File: src/rtl/light_saber_blade_config_pkg.sv
// light_saber_blade_config_pkg
// Shared definitions for the lightsaber blade settings register bank.
// Holds the default field widths and the blade-configuration code constants.
// The codes are only named here. The register bank stores any code verbatim.
package light_saber_blade_config_pkg;

  // Default field widths
  localparam int COLOR_W_DEF = 8;
  localparam int INT_W_DEF   = 2;
  localparam int DEC_W_DEF   = 6;
  localparam int CFG_W_DEF   = 2;

  // Blade configuration codes
  localparam logic [1:0] CFG_SINGLE     = 2'd0;
  localparam logic [1:0] CFG_CROSSGUARD = 2'd1;
  localparam logic [1:0] CFG_DOUBLE     = 2'd2;
  localparam logic [1:0] CFG_SPLIT      = 2'd3;

endpackage

File: src/rtl/light_saber_blade_config_settings_reg.sv
// settings_reg
// Parameterised-width register with synchronous reset and load enable.
// Ports:
//   clk  - rising-edge clock
//   rst  - synchronous active-high reset, clears the register
//   load - when high, captures d on the next rising edge
//   d    - data in (W bits)
//   q    - registered data out (W bits), driven straight from the flop
module settings_reg #(
  parameter int W = 8
) (
  input  logic         clk,
  input  logic         rst,
  input  logic         load,
  input  logic [W-1:0] d,
  output logic [W-1:0] q
);

  logic [W-1:0] q_d;
  logic [W-1:0] q_q;

  always_comb begin
    q_d = q_q;
    if (load) begin
      q_d = d;
    end
  end

  // Reset takes priority over load.
  always_ff @(posedge clk) begin
    if (rst) begin
      q_q <= '0;
    end else begin
      q_q <= q_d;
    end
  end

  assign q = q_q;

endmodule

File: src/rtl/light_saber_blade_config.sv
// light_saber_blade_config
// Settings register bank for the lightsaber. It captures the blade color,
// length and configuration while the saber is on, and holds them while the
// saber is off.
// Ports:
//   clk, rst                    - clock and synchronous active-high reset
//   on                          - registered saber-on state, used as load enable
//   r_in, g_in, b_in            - requested color channels (COLOR_W each)
//   len_int_in, len_dec_in      - requested length, integer and hundredths parts
//   cfg_in                      - requested blade configuration code
//   r_out, g_out, b_out         - held color channels
//   len_int_out, len_dec_out    - held length
//   cfg_out                     - held blade configuration
module light_saber_blade_config
  import light_saber_blade_config_pkg::*;
#(
  parameter int COLOR_W = COLOR_W_DEF,
  parameter int INT_W   = INT_W_DEF,
  parameter int DEC_W   = DEC_W_DEF,
  parameter int CFG_W   = CFG_W_DEF
) (
  input  logic               clk,
  input  logic               rst,
  input  logic               on,
  input  logic [COLOR_W-1:0] r_in,
  input  logic [COLOR_W-1:0] g_in,
  input  logic [COLOR_W-1:0] b_in,
  input  logic [INT_W-1:0]   len_int_in,
  input  logic [DEC_W-1:0]   len_dec_in,
  input  logic [CFG_W-1:0]   cfg_in,
  output logic [COLOR_W-1:0] r_out,
  output logic [COLOR_W-1:0] g_out,
  output logic [COLOR_W-1:0] b_out,
  output logic [INT_W-1:0]   len_int_out,
  output logic [DEC_W-1:0]   len_dec_out,
  output logic [CFG_W-1:0]   cfg_out
);

  // All groups share the same load enable, so every field updates in the same
  // cycle and the bank never shows a partial update.
  settings_reg #(.W(3*COLOR_W)) u_color_reg (
    .clk  (clk),
    .rst  (rst),
    .load (on),
    .d    ({r_in, g_in, b_in}),
    .q    ({r_out, g_out, b_out})
  );

  // The decimal part is kept as-is. There is no carry into the integer part.
  settings_reg #(.W(INT_W + DEC_W)) u_length_reg (
    .clk  (clk),
    .rst  (rst),
    .load (on),
    .d    ({len_int_in, len_dec_in}),
    .q    ({len_int_out, len_dec_out})
  );

  settings_reg #(.W(CFG_W)) u_cfg_reg (
    .clk  (clk),
    .rst  (rst),
    .load (on),
    .d    (cfg_in),
    .q    (cfg_out)
  );

endmodule

File: config.mk
export PLATFORM = ihp-sg13g2
export DESIGN_NAME = light_saber_blade_config
export DESIGN_NICKNAME = d
export VERILOG_FILES = /design/src/rtl/light_saber_blade_config_pkg.sv /design/src/rtl/light_saber_blade_config_settings_reg.sv /design/src/rtl/light_saber_blade_config.sv
export SDC_FILE = /design/constraint.sdc
export NUM_CORES = 1
export LEC_CHECK = 0
export ABC_AREA = 1
export BUFFER_PORTS_ARGS = -buffer_cell sg13g2_buf_2
export CAP_MARGIN = 20
export CORE_UTILIZATION = 31
export DETAILED_ROUTE_END_ITERATION = 6
export GPL_ROUTABILITY_DRIVEN = 0
export GPL_TIMING_DRIVEN = 0
export SYNTH_ARGS = -nofsm -noshare
export SYNTH_HDL_FRONTEND = slang
export SYNTH_HIERARCHICAL = 1
export SYNTH_SLANG_ARGS = --single-unit
File: constraint.sdc
create_clock -name clk -period 0.8 [get_ports clk]
set_clock_uncertainty 0.2 [all_clocks]
set_input_delay 0.08 -clock clk [delete_from_list [all_inputs] [get_ports clk]]
set_output_delay 0.08 -clock clk [all_outputs]
set_load 0.02 [all_outputs]
File: ihp-sg13g2_excerpts/config.mk
# Excerpt of ihp-sg13g2/config.mk
# The design's config.mk overrides what is set with ?=.
export DONT_USE_CELLS += \
sg13g2_lgcp_1 \
sg13g2_sighold \
sg13g2_slgcp_1 \
sg13g2_dfrbp_2
export CORE_MARGIN ?= 17.5
export PLACE_DENSITY ?= 0.65
export MIN_ROUTING_LAYER    ?= Metal2
export MAX_ROUTING_LAYER    ?= Metal5
File: ihp-sg13g2_excerpts/tech.lef
# Excerpt of ihp-sg13g2/lef/sg13g2_tech.lef
LAYER Metal2
  TYPE ROUTING ;
  DIRECTION VERTICAL ;
  PITCH 0.48 ;
  WIDTH 0.20 ;
END Metal2
LAYER Metal3
  TYPE ROUTING ;
  DIRECTION HORIZONTAL ;
  PITCH 0.42 ;
  WIDTH 0.20 ;
END Metal3
LAYER Metal4
  TYPE ROUTING ;
  DIRECTION VERTICAL ;
  PITCH 0.48 ;
  WIDTH 0.20 ;
END Metal4
LAYER Metal5
  TYPE ROUTING ;
  DIRECTION HORIZONTAL ;
  PITCH 0.42 ;
  WIDTH 0.20 ;
END Metal5
# Excerpt of ihp-sg13g2/lef/sg13g2_stdcell.lef
SITE CoreSite
  CLASS CORE ;
  SIZE 0.48 BY 3.78 ;
END CoreSite
File: ihp-sg13g2_excerpts/setRC.tcl
# Excerpt of ihp-sg13g2/setRC.tcl
# kohm/um and pF/um, for estimates until the routed wires are extracted.
set_layer_rc -layer Metal2 -resistance 2.53519E-03 -capacitance 1.69121E-04
set_layer_rc -layer Metal3 -resistance 1.54329E-03 -capacitance 1.82832E-04
set_layer_rc -layer Metal4 -resistance 6.31424E-04 -capacitance 1.66454E-04
set_layer_rc -layer Metal5 -resistance 6.84051E-04 -capacitance 8.57431E-05
set_wire_rc -signal -resistance 2.07259E-03 -capacitance 1.73072E-04
set_wire_rc -clock -resistance 2.48603E-03 -capacitance 1.44812E-04
File: ihp-sg13g2_excerpts/cells.lib
/* Excerpt of the cell library that the flow read, with its values unchanged. Cells: for some kinds
   of gate, the type with the most instances after synthesis of run 1. Some cells of the worst setup
   path after synthesis of run 1 are included. Some of that path's arcs have their delay table, with
   only the index points near the path's slews and loads. Further tables are examples, with their
   first few index points only. Everything else is left out. */
/* ihp-sg13g2/lib/sg13g2_stdcell_typ_1p20V_25C.lib */
library (sg13g2_stdcell_typ_1p20V_25C) {
  delay_model : table_lookup;
  capacitive_load_unit (1,pf);
  leakage_power_unit : "1pW";
  time_unit : "1ns";
  voltage_unit : "1V";
  nom_temperature : 25;
  nom_voltage : 1.2;
  operating_conditions (sg13g2_stdcell_typ_1p20V_25C) {
    process : 1;
    temperature : 25;
    voltage : 1.2;
  }
  lu_table_template (TIMING_DELAY_7x7ds1) {
    variable_1 : input_net_transition;
    variable_2 : total_output_net_capacitance;
  }
  power_lut_template (passive_POWER_7x1ds1) {
    variable_1 : input_transition_time;
  }
  cell (sg13g2_buf_16) {
    area : 45.36;
    cell_leakage_power : 1385.39;
    pin (X) {
      direction : "output";
      function : "A";
    }
    pin (A) {
      direction : "input";
      capacitance : 0.0170499;
    }
  }
  cell (sg13g2_dfrbpq_1) {
    area : 48.9888;
    cell_leakage_power : 510.516;
    pin (Q) {
      direction : "output";
      function : "IQ";
      timing () {
        related_pin : "CLK";
        timing_sense : non_unate;
        timing_type : rising_edge;
        cell_rise (TIMING_DELAY_7x7ds1) {
          index_1 ("0.0186, 0.0966, 0.174");
          index_2 ("0.001, 0.0234, 0.039");
          values ( \
            "0.156312, 0.221556, 0.264872", \
            "0.193883, 0.259702, 0.303134", \
            "0.219552, 0.28525, 0.328671" \
          );
        }
      }
    }
    pin (CLK) {
      direction : "input";
      capacitance : 0.00276968;
      internal_power () {
        rise_power (passive_POWER_7x1ds1) {
          index_1 ("0.0186, 0.0966, 0.174");
          values ( \
            "0.0110468, 0.0106605, 0.0106869" \
          );
        }
      }
    }
    pin (D) {
      direction : "input";
      capacitance : 0.00141962;
    }
    pin (RESET_B) {
      direction : "input";
      capacitance : 0.00508666;
    }
    ff (IQ,IQN) {
      clear : "RESET_B'";
      clocked_on : "CLK";
      next_state : "D";
    }
  }
  cell (sg13g2_inv_1) {
    area : 5.4432;
    cell_leakage_power : 63.0032;
    pin (Y) {
      direction : "output";
      function : "!(A)";
      timing () {
        related_pin : "A";
        timing_sense : negative_unate;
        timing_type : combinational;
        cell_fall (TIMING_DELAY_7x7ds1) {
          index_1 ("0.0966, 0.174");
          index_2 ("0.001, 0.0234");
          values ( \
            "0.0396842, 0.11785", \
            "0.0504068, 0.151895" \
          );
        }
      }
    }
    pin (A) {
      direction : "input";
      capacitance : 0.00286745;
    }
  }
  cell (sg13g2_nand2_1) {
    area : 7.2576;
    cell_leakage_power : 81.2456;
    pin (Y) {
      direction : "output";
      function : "!(A*B)";
    }
    pin (A) {
      direction : "input";
      capacitance : 0.00288593;
    }
    pin (B) {
      direction : "input";
      capacitance : 0.00297812;
    }
  }
  cell (sg13g2_nand2_2) {
    area : 10.8864;
    pin (Y) {
      direction : "output";
      function : "!(A*B)";
      timing () {
        related_pin : "B";
        timing_sense : negative_unate;
        timing_type : combinational;
        cell_rise (TIMING_DELAY_7x7ds1) {
          index_1 ("0.0186, 0.0966, 0.174");
          index_2 ("0.001, 0.0468, 0.078");
          values ( \
            "0.0246127, 0.0903247, 0.133784", \
            "0.0487727, 0.133504, 0.17829", \
            "0.0611994, 0.168046, 0.21761" \
          );
        }
      }
    }
    pin (A) {
      direction : "input";
      capacitance : 0.00559162;
    }
    pin (B) {
      direction : "input";
      capacitance : 0.00571313;
    }
  }
  cell (sg13g2_nor2b_2) {
    area : 12.7008;
    cell_leakage_power : 219.031;
    pin (Y) {
      direction : "output";
      function : "!(A+!B_N)";
      timing () {
        related_pin : "B_N";
        timing_sense : positive_unate;
        timing_type : combinational;
        cell_rise (TIMING_DELAY_7x7ds1) {
          index_1 ("0.0186, 0.0966");
          index_2 ("0.001, 0.0468");
          values ( \
            "0.0785573, 0.213982", \
            "0.116584, 0.252127" \
          );
        }
      }
    }
    pin (A) {
      direction : "input";
      capacitance : 0.00567165;
    }
    pin (B_N) {
      direction : "input";
      capacitance : 0.00268047;
    }
  }
}
# Cells and area after synthesis of run 1, for the excerpt's cell types
# lib_cell n area_um2
set synth_cell_usage {}
lappend synth_cell_usage {nand2_1 72 522.5}
lappend synth_cell_usage {inv_1 67 364.7}
lappend synth_cell_usage {dfrbpq_1 34 1665.6}
lappend synth_cell_usage {nand2_2 30 326.6}
lappend synth_cell_usage {nor2b_2 29 368.3}
lappend synth_cell_usage {buf_16 6 272.2}
lappend synth_cell_usage {{types not in the excerpt (6)} 17 205.0}
lappend synth_cell_usage {{all cells} 255 3725.0}

# Slew, load and delay along the worst setup path after synthesis of run 1
# Ideal clock, no wire load.
dict set report synth_path_start {
  path_type {flip-flop to flip-flop}
  launch_clk_at_ns 0.0000
}
# lib_cell arc edge_in_out in_slew_ns load_pF arc_delay_ns t_out_ns
set synth_arcs {}
lappend synth_arcs {dfrbpq_1 {CLK to Q} {rise to rise} 0.0000 0.0229 0.2111 0.2111}
lappend synth_arcs {inv_1 {A to Y} {rise to fall} 0.1013 0.0055 0.0562 0.2673}
lappend synth_arcs {nand2_2 {B to Y} {fall to rise} 0.0386 0.0027 0.0335 0.3008}
lappend synth_arcs {nor2b_2 {B_N to Y} {rise to rise} 0.0229 0.0014 0.0819 0.3826}
dict set report synth_path_end {
  t_arrival_ns 0.3826
  t_required_ns 0.4812
  path_slack_ns 0.0985
}

==> results.toml, run 1 <==
[power_and_ir_drop]
pwr-share-clk_pct = 20.5
p_int_mw = 3.470
swShare_pct = 19.38
power.density_nw_per_um2 = 713.6
p_leak_nw = 403.2
p_seq_share_pct = 58.4
switching_power_mw = 0.8345
ir_drop_mv = 22.24
power_frac_comb_pct = 21.1

[synth]
ys_seq_elements = 34
synth.largest_area_cell = "dfrbpq_1"
yosys_warnings = 6
muxShareOfSynthArea_pct = 0
syn_area_per_cell_sq_um = 14.61
synth.most_common_cell = "nand2_1"
yosysSeqAreaShare_pct = 44.72
synthDominantCellAreaShare_pct = 44.72
synth_compound_area_share_pct = 0
ys.flop_type = "dfrbpq_1"
synth_xor_area_share_pct = 0
synth_cells = 255
synth_area_sq_um = 3725
synthTopCellsByArea = "dfrbpq_1 (45%), nand2_1 (14%), nor2b_2 (9.9%), inv_1 (9.8%), nand2_2 (8.8%)"
synthSimpleGateAreaFrac_pct = 33.90
synth_comb_area_leader = "simple AND/OR/NAND/NOR gates"
synth_top_cells_by_count = "nand2_1 (72), inv_1 (67), dfrbpq_1 (34)"
synth_cell_types = 12

[timing]
fin_crit_sh_pct = 99.82
max_clock_freq_mhz = 1252
finalHoldViolCount = 18
drv_fanout = 0
period_needed_ns = 0.7986
worst_slew_margin_rel_pct = 93.51
setup_viol = 0
holdWs_ns = -0.1296
worst_pin_slew_ns = 0.1627
rsz0062_at_grt = "yes"
slew_violations = 0
fin_ws_ns = 0.001428

[clocking]
clock-sinks = 34
insertion_delay_ns = 0.22
cts_tree = "built"
htreeDepth = 3
root_buffer = "buf_4"
cts_max_path_buffers = 2
cts_buffers = 9
clk_pin_slew_ns = 0.04
hold_buffers = 35

[worst_setup_path]
critPathMaxFanout = 1
setup.worst_path.end_class = "flop"
r2r_start = "u_color_reg/q[11]"
crit_path_max_incr_delay_ns = 0.36
cp-start-kind = "input port"
path_cells = "dlygate4sd3_1 -> buf_2 -> inv_1 -> nand2_1 -> nand2_1 -> nor2b_2"
cp.required_ns = 0.71
slowest_stage = "dlygate4sd3_1"
crit_path_frequent_cell = "nand2_1"
worstPathArrival_ns = 0.70
critPathLaunch = "len_dec_in[4]"
crit_type = "in2reg"

[worst_hold_path]
worst_hold_path_type = "in2reg"
holdCritStartpoint = "rst"

[place]
dpl.hpwl_microns = 5304
placed_cells = 363
dpl_cell_area_sq_um = 4636
dp_slack_ns = -0.3575
port_buffers = 70

[routing]
wl_metal3_microns = 2954
vias = 1717
metal4_length_microns = 95
drt_iter0_drc = 48
routed_wl_microns = 7510
wl_metal2_microns = 4460
first_pass_iters = 4
ant_nets = 0
wl_per_cell_microns = 17.63
drc_errors = 0
avgViaCountPerCell = 4.031

[final_layout]
final_layout_size_suffix_gt1_share_pct = 45.31
final_cells = 426
multiInputGateArea_sq_um = 1263
nets = 459
insertedDiodeCount = 0
final_util_pct = 52.31
area_growth_pct = 61.96
seq_area_sq_um = 1727
fin_area_sq_um = 6033
fill_cells = 669

[grt]
grt_pass1_vias = 1814
grt_pass1_wl_microns = 12000
grt_overflow = 0
grt_antenna_before_repair = 0
track_usage_pct = 5.191
grt_max_degree = 9

[floorplan]
num_rows = 28
top_level_ports = 71
die_h_microns = 144.6
nWellTaps = 0
die_area_sq_um = 20910
core_area_sq_um = 11530
fp.dieW_microns = 144.6
initial_core_util_pct = 32.30

[outcome]
violations = "hold timing"
outcome = "finished, violations left"

[job]
max_cap_viol_count = 0
[power by group through the flow]
stage / clock network (mW) / logic (mW) / registers (mW)
final: 0.883 / 0.908 / 2.51
after global routing: 1.01 / 0.979 / 2.52
after CTS: 0.928 / 0.899 / 2.51
after detailed placement: 0 / 0.634 / 2.48
after global placement: 0 / 0.618 / 2.47
after floorplan: 0 / 0.363 / 2.54
[cells in the final DEF (no fill, tap or decap), drive strengths merged]
| master | Yosys | final |
|---|---|---|
| inv | 74 | 80 |
| dlygate4sd3 | 0 | 34 |
| dfrbpq | 34 | 34 |
| tiehi | 3 | 34 |
| nand2 | 102 | 102 |
| buf | 8 | 108 |
| nor2b | 34 | 34 |
[state kept, by name (all words and copies together) (netlist names)]
| register | flops |
|---|---|
| u_color_reg/q | 24 |
| u_cfg_reg/q | 2 |
| u_length_reg/q | 8 |
[routing by layer]
| layer | vias up | track usage (%) | share of wire, % |
|---|---|---|---|
| Metal1 | 1022 | - | - |
| Metal2 | 682 | 14.20 | 59 |
| Metal3 | 13 | 7.416 | 39 |
| Metal4 | 0 | 0 | 1.3 |
| Metal5 | - | 0 | 0 |
[layout make-up]
class	instances	area share, %
Sequential cell	34	28.63
Inverter	74	7.850
Buffer	8	4.992
Timing Repair Buffer	125	30.80
Multi-Input combinational cell	136	20.93
Clock inverter	6	0.5414
Tie cell	34	4.090
Clock buffer	9	2.165
[critical path, delay by kind of cell]
kind          cells  cell delay (ns)
simple gates      3             0.16
buf+inv           3             0.47
[worst paths after layout]
| path | slack [ns] | depth (start not counted) | to |
|---|---|---|---|
| hold / removal | -0.13 | 4 | u_cfg_reg/q[1] |
| setup / recovery | 0.001 | 6 | u_length_reg/q[4] |
| hold reg to reg | 0.17 | 3 | u_color_reg/q[1] |
| setup reg to reg | 0.04 | 4 | u_color_reg/q[11] |
[through the flow]
step | hold WS, ns | TNS, ns | total power [mW]
CTS | -0.1077 | -0.04068 | 4.339
global route | -0.1105 | -0.9189 | 4.506
global placement | 0.1032 | -1.808 | 3.091
finish | -0.1296 | 0 | 4.305
floorplan | -0.001404 | 0 | 2.899
detailed placement | 0.1053 | -8.958 | 3.110
[what timing repair did]
item / 4_1_cts / 5_1_grt
resized for setup: 75 / 2
cloned: 0 / 0
setup buffers: 5 / 10
setup endpoints to repair: 60 / 38
endpoints found under the hold margin: 34 / 18
[cell families (layout without fill, tap and decap cells)]
kind of cell,count (synthesis),after routing
and+or+nand+nor,136,136
buffers and inverters,82,222
DFF,34,34
other,3,34
Note: power is estimated with default switching activity, not from simulation.
==> run 2: changes to the inputs <==
--- a/config.mk
+++ b/config.mk
@@ -12,6 +12,7 @@
 export DETAILED_ROUTE_END_ITERATION = 6
 export GPL_ROUTABILITY_DRIVEN = 0
 export GPL_TIMING_DRIVEN = 0
+export REMOVE_ABC_BUFFERS = 1
 export SYNTH_ARGS = -nofsm -noshare
 export SYNTH_HDL_FRONTEND = slang
 export SYNTH_HIERARCHICAL = 1
==> constraint.sdc (replaced) <==
create_clock -name clk -period 0.9 [get_ports clk]
set_clock_uncertainty 0.2 [all_clocks]
set_input_delay 0.045 -clock clk [delete_from_list [all_inputs] [get_ports clk]]
set_output_delay 0.045 -clock clk [all_outputs]
set_load 0.02 [all_outputs]
==> results.toml, run 2 (synthesis gave the netlist of run 1 again) <==
[clocking]
cts_tree = "built"
clk_pin_slew_ns = 0.04
cts_buffers = 9
htreeDepth = 3
insertion_delay_ns = 0.22
clock-sinks = 34
root_buffer = "buf_4"
cts_max_path_buffers = 2
cts_setup_buffers = 0
hold_buffers = 36

[timing]
rsz0062_at_grt = "yes"
worst_pin_slew_ns = 0.3262
worst_slew_margin_rel_pct = 86.99
holdWs_ns = -0.02946
max_clock_freq_mhz = 1152
period_needed_ns = 0.8677
fin_crit_sh_pct = 96.42
setup_viol = 0
finalHoldViolCount = 3
drv_fanout = 0
slew_violations = 0

[routing]
avgViaCountPerCell = 4.075
drc_errors = 0
wl_per_cell_microns = 18.33
first_pass_iters = 4
vias = 1691
ant_nets = 0
drt_iter0_drc = 42
routed_wl_microns = 7605

[floorplan]
top_level_ports = 71
nWellTaps = 0
initial_core_util_pct = 32.30
fp.dieW_microns = 144.6
num_rows = 28
die_h_microns = 144.6
core_area_sq_um = 11530
die_area_sq_um = 20910

[final_layout]
fill_cells = 720
multiInputGateArea_sq_um = 1263
final_common_cell = "inv_1"
final_layout_size_suffix_gt1_share_pct = 35.90
final_cells = 415
nets = 448
final_cell_mix = "inv_1 (73), nand2_1 (72), buf_2 (71)"
fin_area_sq_um = 5182
insertedDiodeCount = 0
area_growth_pct = 39.11
seq_area_sq_um = 1666
largest_reg_flops = 24

[grt]
grt_pass1_wl_microns = 12020
grt_max_degree = 9
track_usage_pct = 5.191
grt_pass1_vias = 1905
grt_overflow = 0
grt_antenna_before_repair = 0

[worst_setup_path]
cp.required_ns = 0.81
setup.worst_path.end_class = "flop"
worstPathArrival_ns = 0.78
crit_type = "in2reg"
critPathMaxFanout = 8
cp-start-kind = "input port"

[power_and_ir_drop]
fin_total_pwr_mw = 3.573
switching_power_mw = 0.7068
p_int_mw = 2.866
p_leak_nw = 431.2
power.density_nw_per_um2 = 689.6
pwr-share-clk_pct = 21.8
power_frac_comb_pct = 17.2
swShare_pct = 19.78
ir_drop_mv = 6.806
p_seq_share_pct = 61.0

[job]
max_cap_viol_count = 0

[worst_hold_path]
worst_hold_path_type = "in2reg"

[place]
port_buffers = 70
placed_cells = 364
dpl_cell_area_sq_um = 4400
dpl.hpwl_microns = 5678

[outcome]
violations = "hold timing"
outcome = "finished, violations left"
## run 2: changes by cell type in the layout (fill, tap and decap cells not counted), sizes merged
cell / previous run / this run
buf: 108 / 95
dlygate4sd3: 34 / 35
dlygate4sd2: 0 / 1
## run 2: layout make-up
| cell class | instances | area share (%) |
|---|---|---|
| clock buffer | 9 | 2.521 |
| clock inverter | 6 | 0.6303 |
| inverter | 74 | 9.139 |
| multi-input combinational | 136 | 24.37 |
| sequential | 34 | 32.14 |
| tie | 34 | 4.762 |
| timing repair buffer | 122 | 26.44 |
## run 2: metal layers
| metal | vias up | routed length (microns) | GRT usage [%] |
|---|---|---|---|
| Metal4 | 0 | 23 | 0 |
| Metal5 | - | 0 | 0 |
| Metal1 | 1002 | - | - |
| Metal3 | 4 | 3355 | 8.537 |
| Metal2 | 685 | 4226 | 12.72 |
## run 2: through the flow
step / hold slack (ns) / utilization, % / setup WS, ns / TNS (ns)
2_1_floorplan: -0.03640 / - / 0.1977 / 0
3_3_place_gp: 0.06164 / 37.15 / -0.2553 / -7.308
3_5_place_dp: 0.06796 / 38.15 / -0.5984 / -15.17
4_1_cts: -0.01008 / 44.86 / -0.01713 / -0.1753
5_1_grt: -0.03276 / 44.93 / -0.005233 / -0.01103
6_report: -0.02946 / 44.93 / 0.03226 / 0
## run 2: what timing repair did
item,CTS,global route
endpoints found under the setup margin,24,24
resized for setup,6,3
cloned,0,0
hold endpoints to repair,34,3
## run 2: power groups by stage
stage / Clock, mW / Combinational [mW] / Sequential, mW
finish: 0.781 / 0.613 / 2.18
CTS: 0.829 / 0.616 / 2.18
floorplan: 0 / 0.249 / 2.25
detailed placement: 0 / 0.514 / 2.20
global placement: 0 / 0.491 / 2.20
global route: 0.903 / 0.672 / 2.19
## run 2: final timing paths
check,from,endpoint,slack [ns],cells past startpoint
worst max register to register,u_color_reg/q[5],u_color_reg/q[5],0.20,3
worst min-delay path,on,u_color_reg/q[7],-0.03,5
worst min register to register,u_color_reg/q[21],u_color_reg/q[21],0.15,3
worst max-delay path,on,u_color_reg/q[12],0.03,8
## run 2: critical path, cell delays in order
cell and delay [ns]:
buf_2 0.07, buf_4 0.10, buf_8 0.10, inv_16 0.02
buf_1 0.10, buf_2 0.18, nand2_2 0.06, nor2b_2 0.09
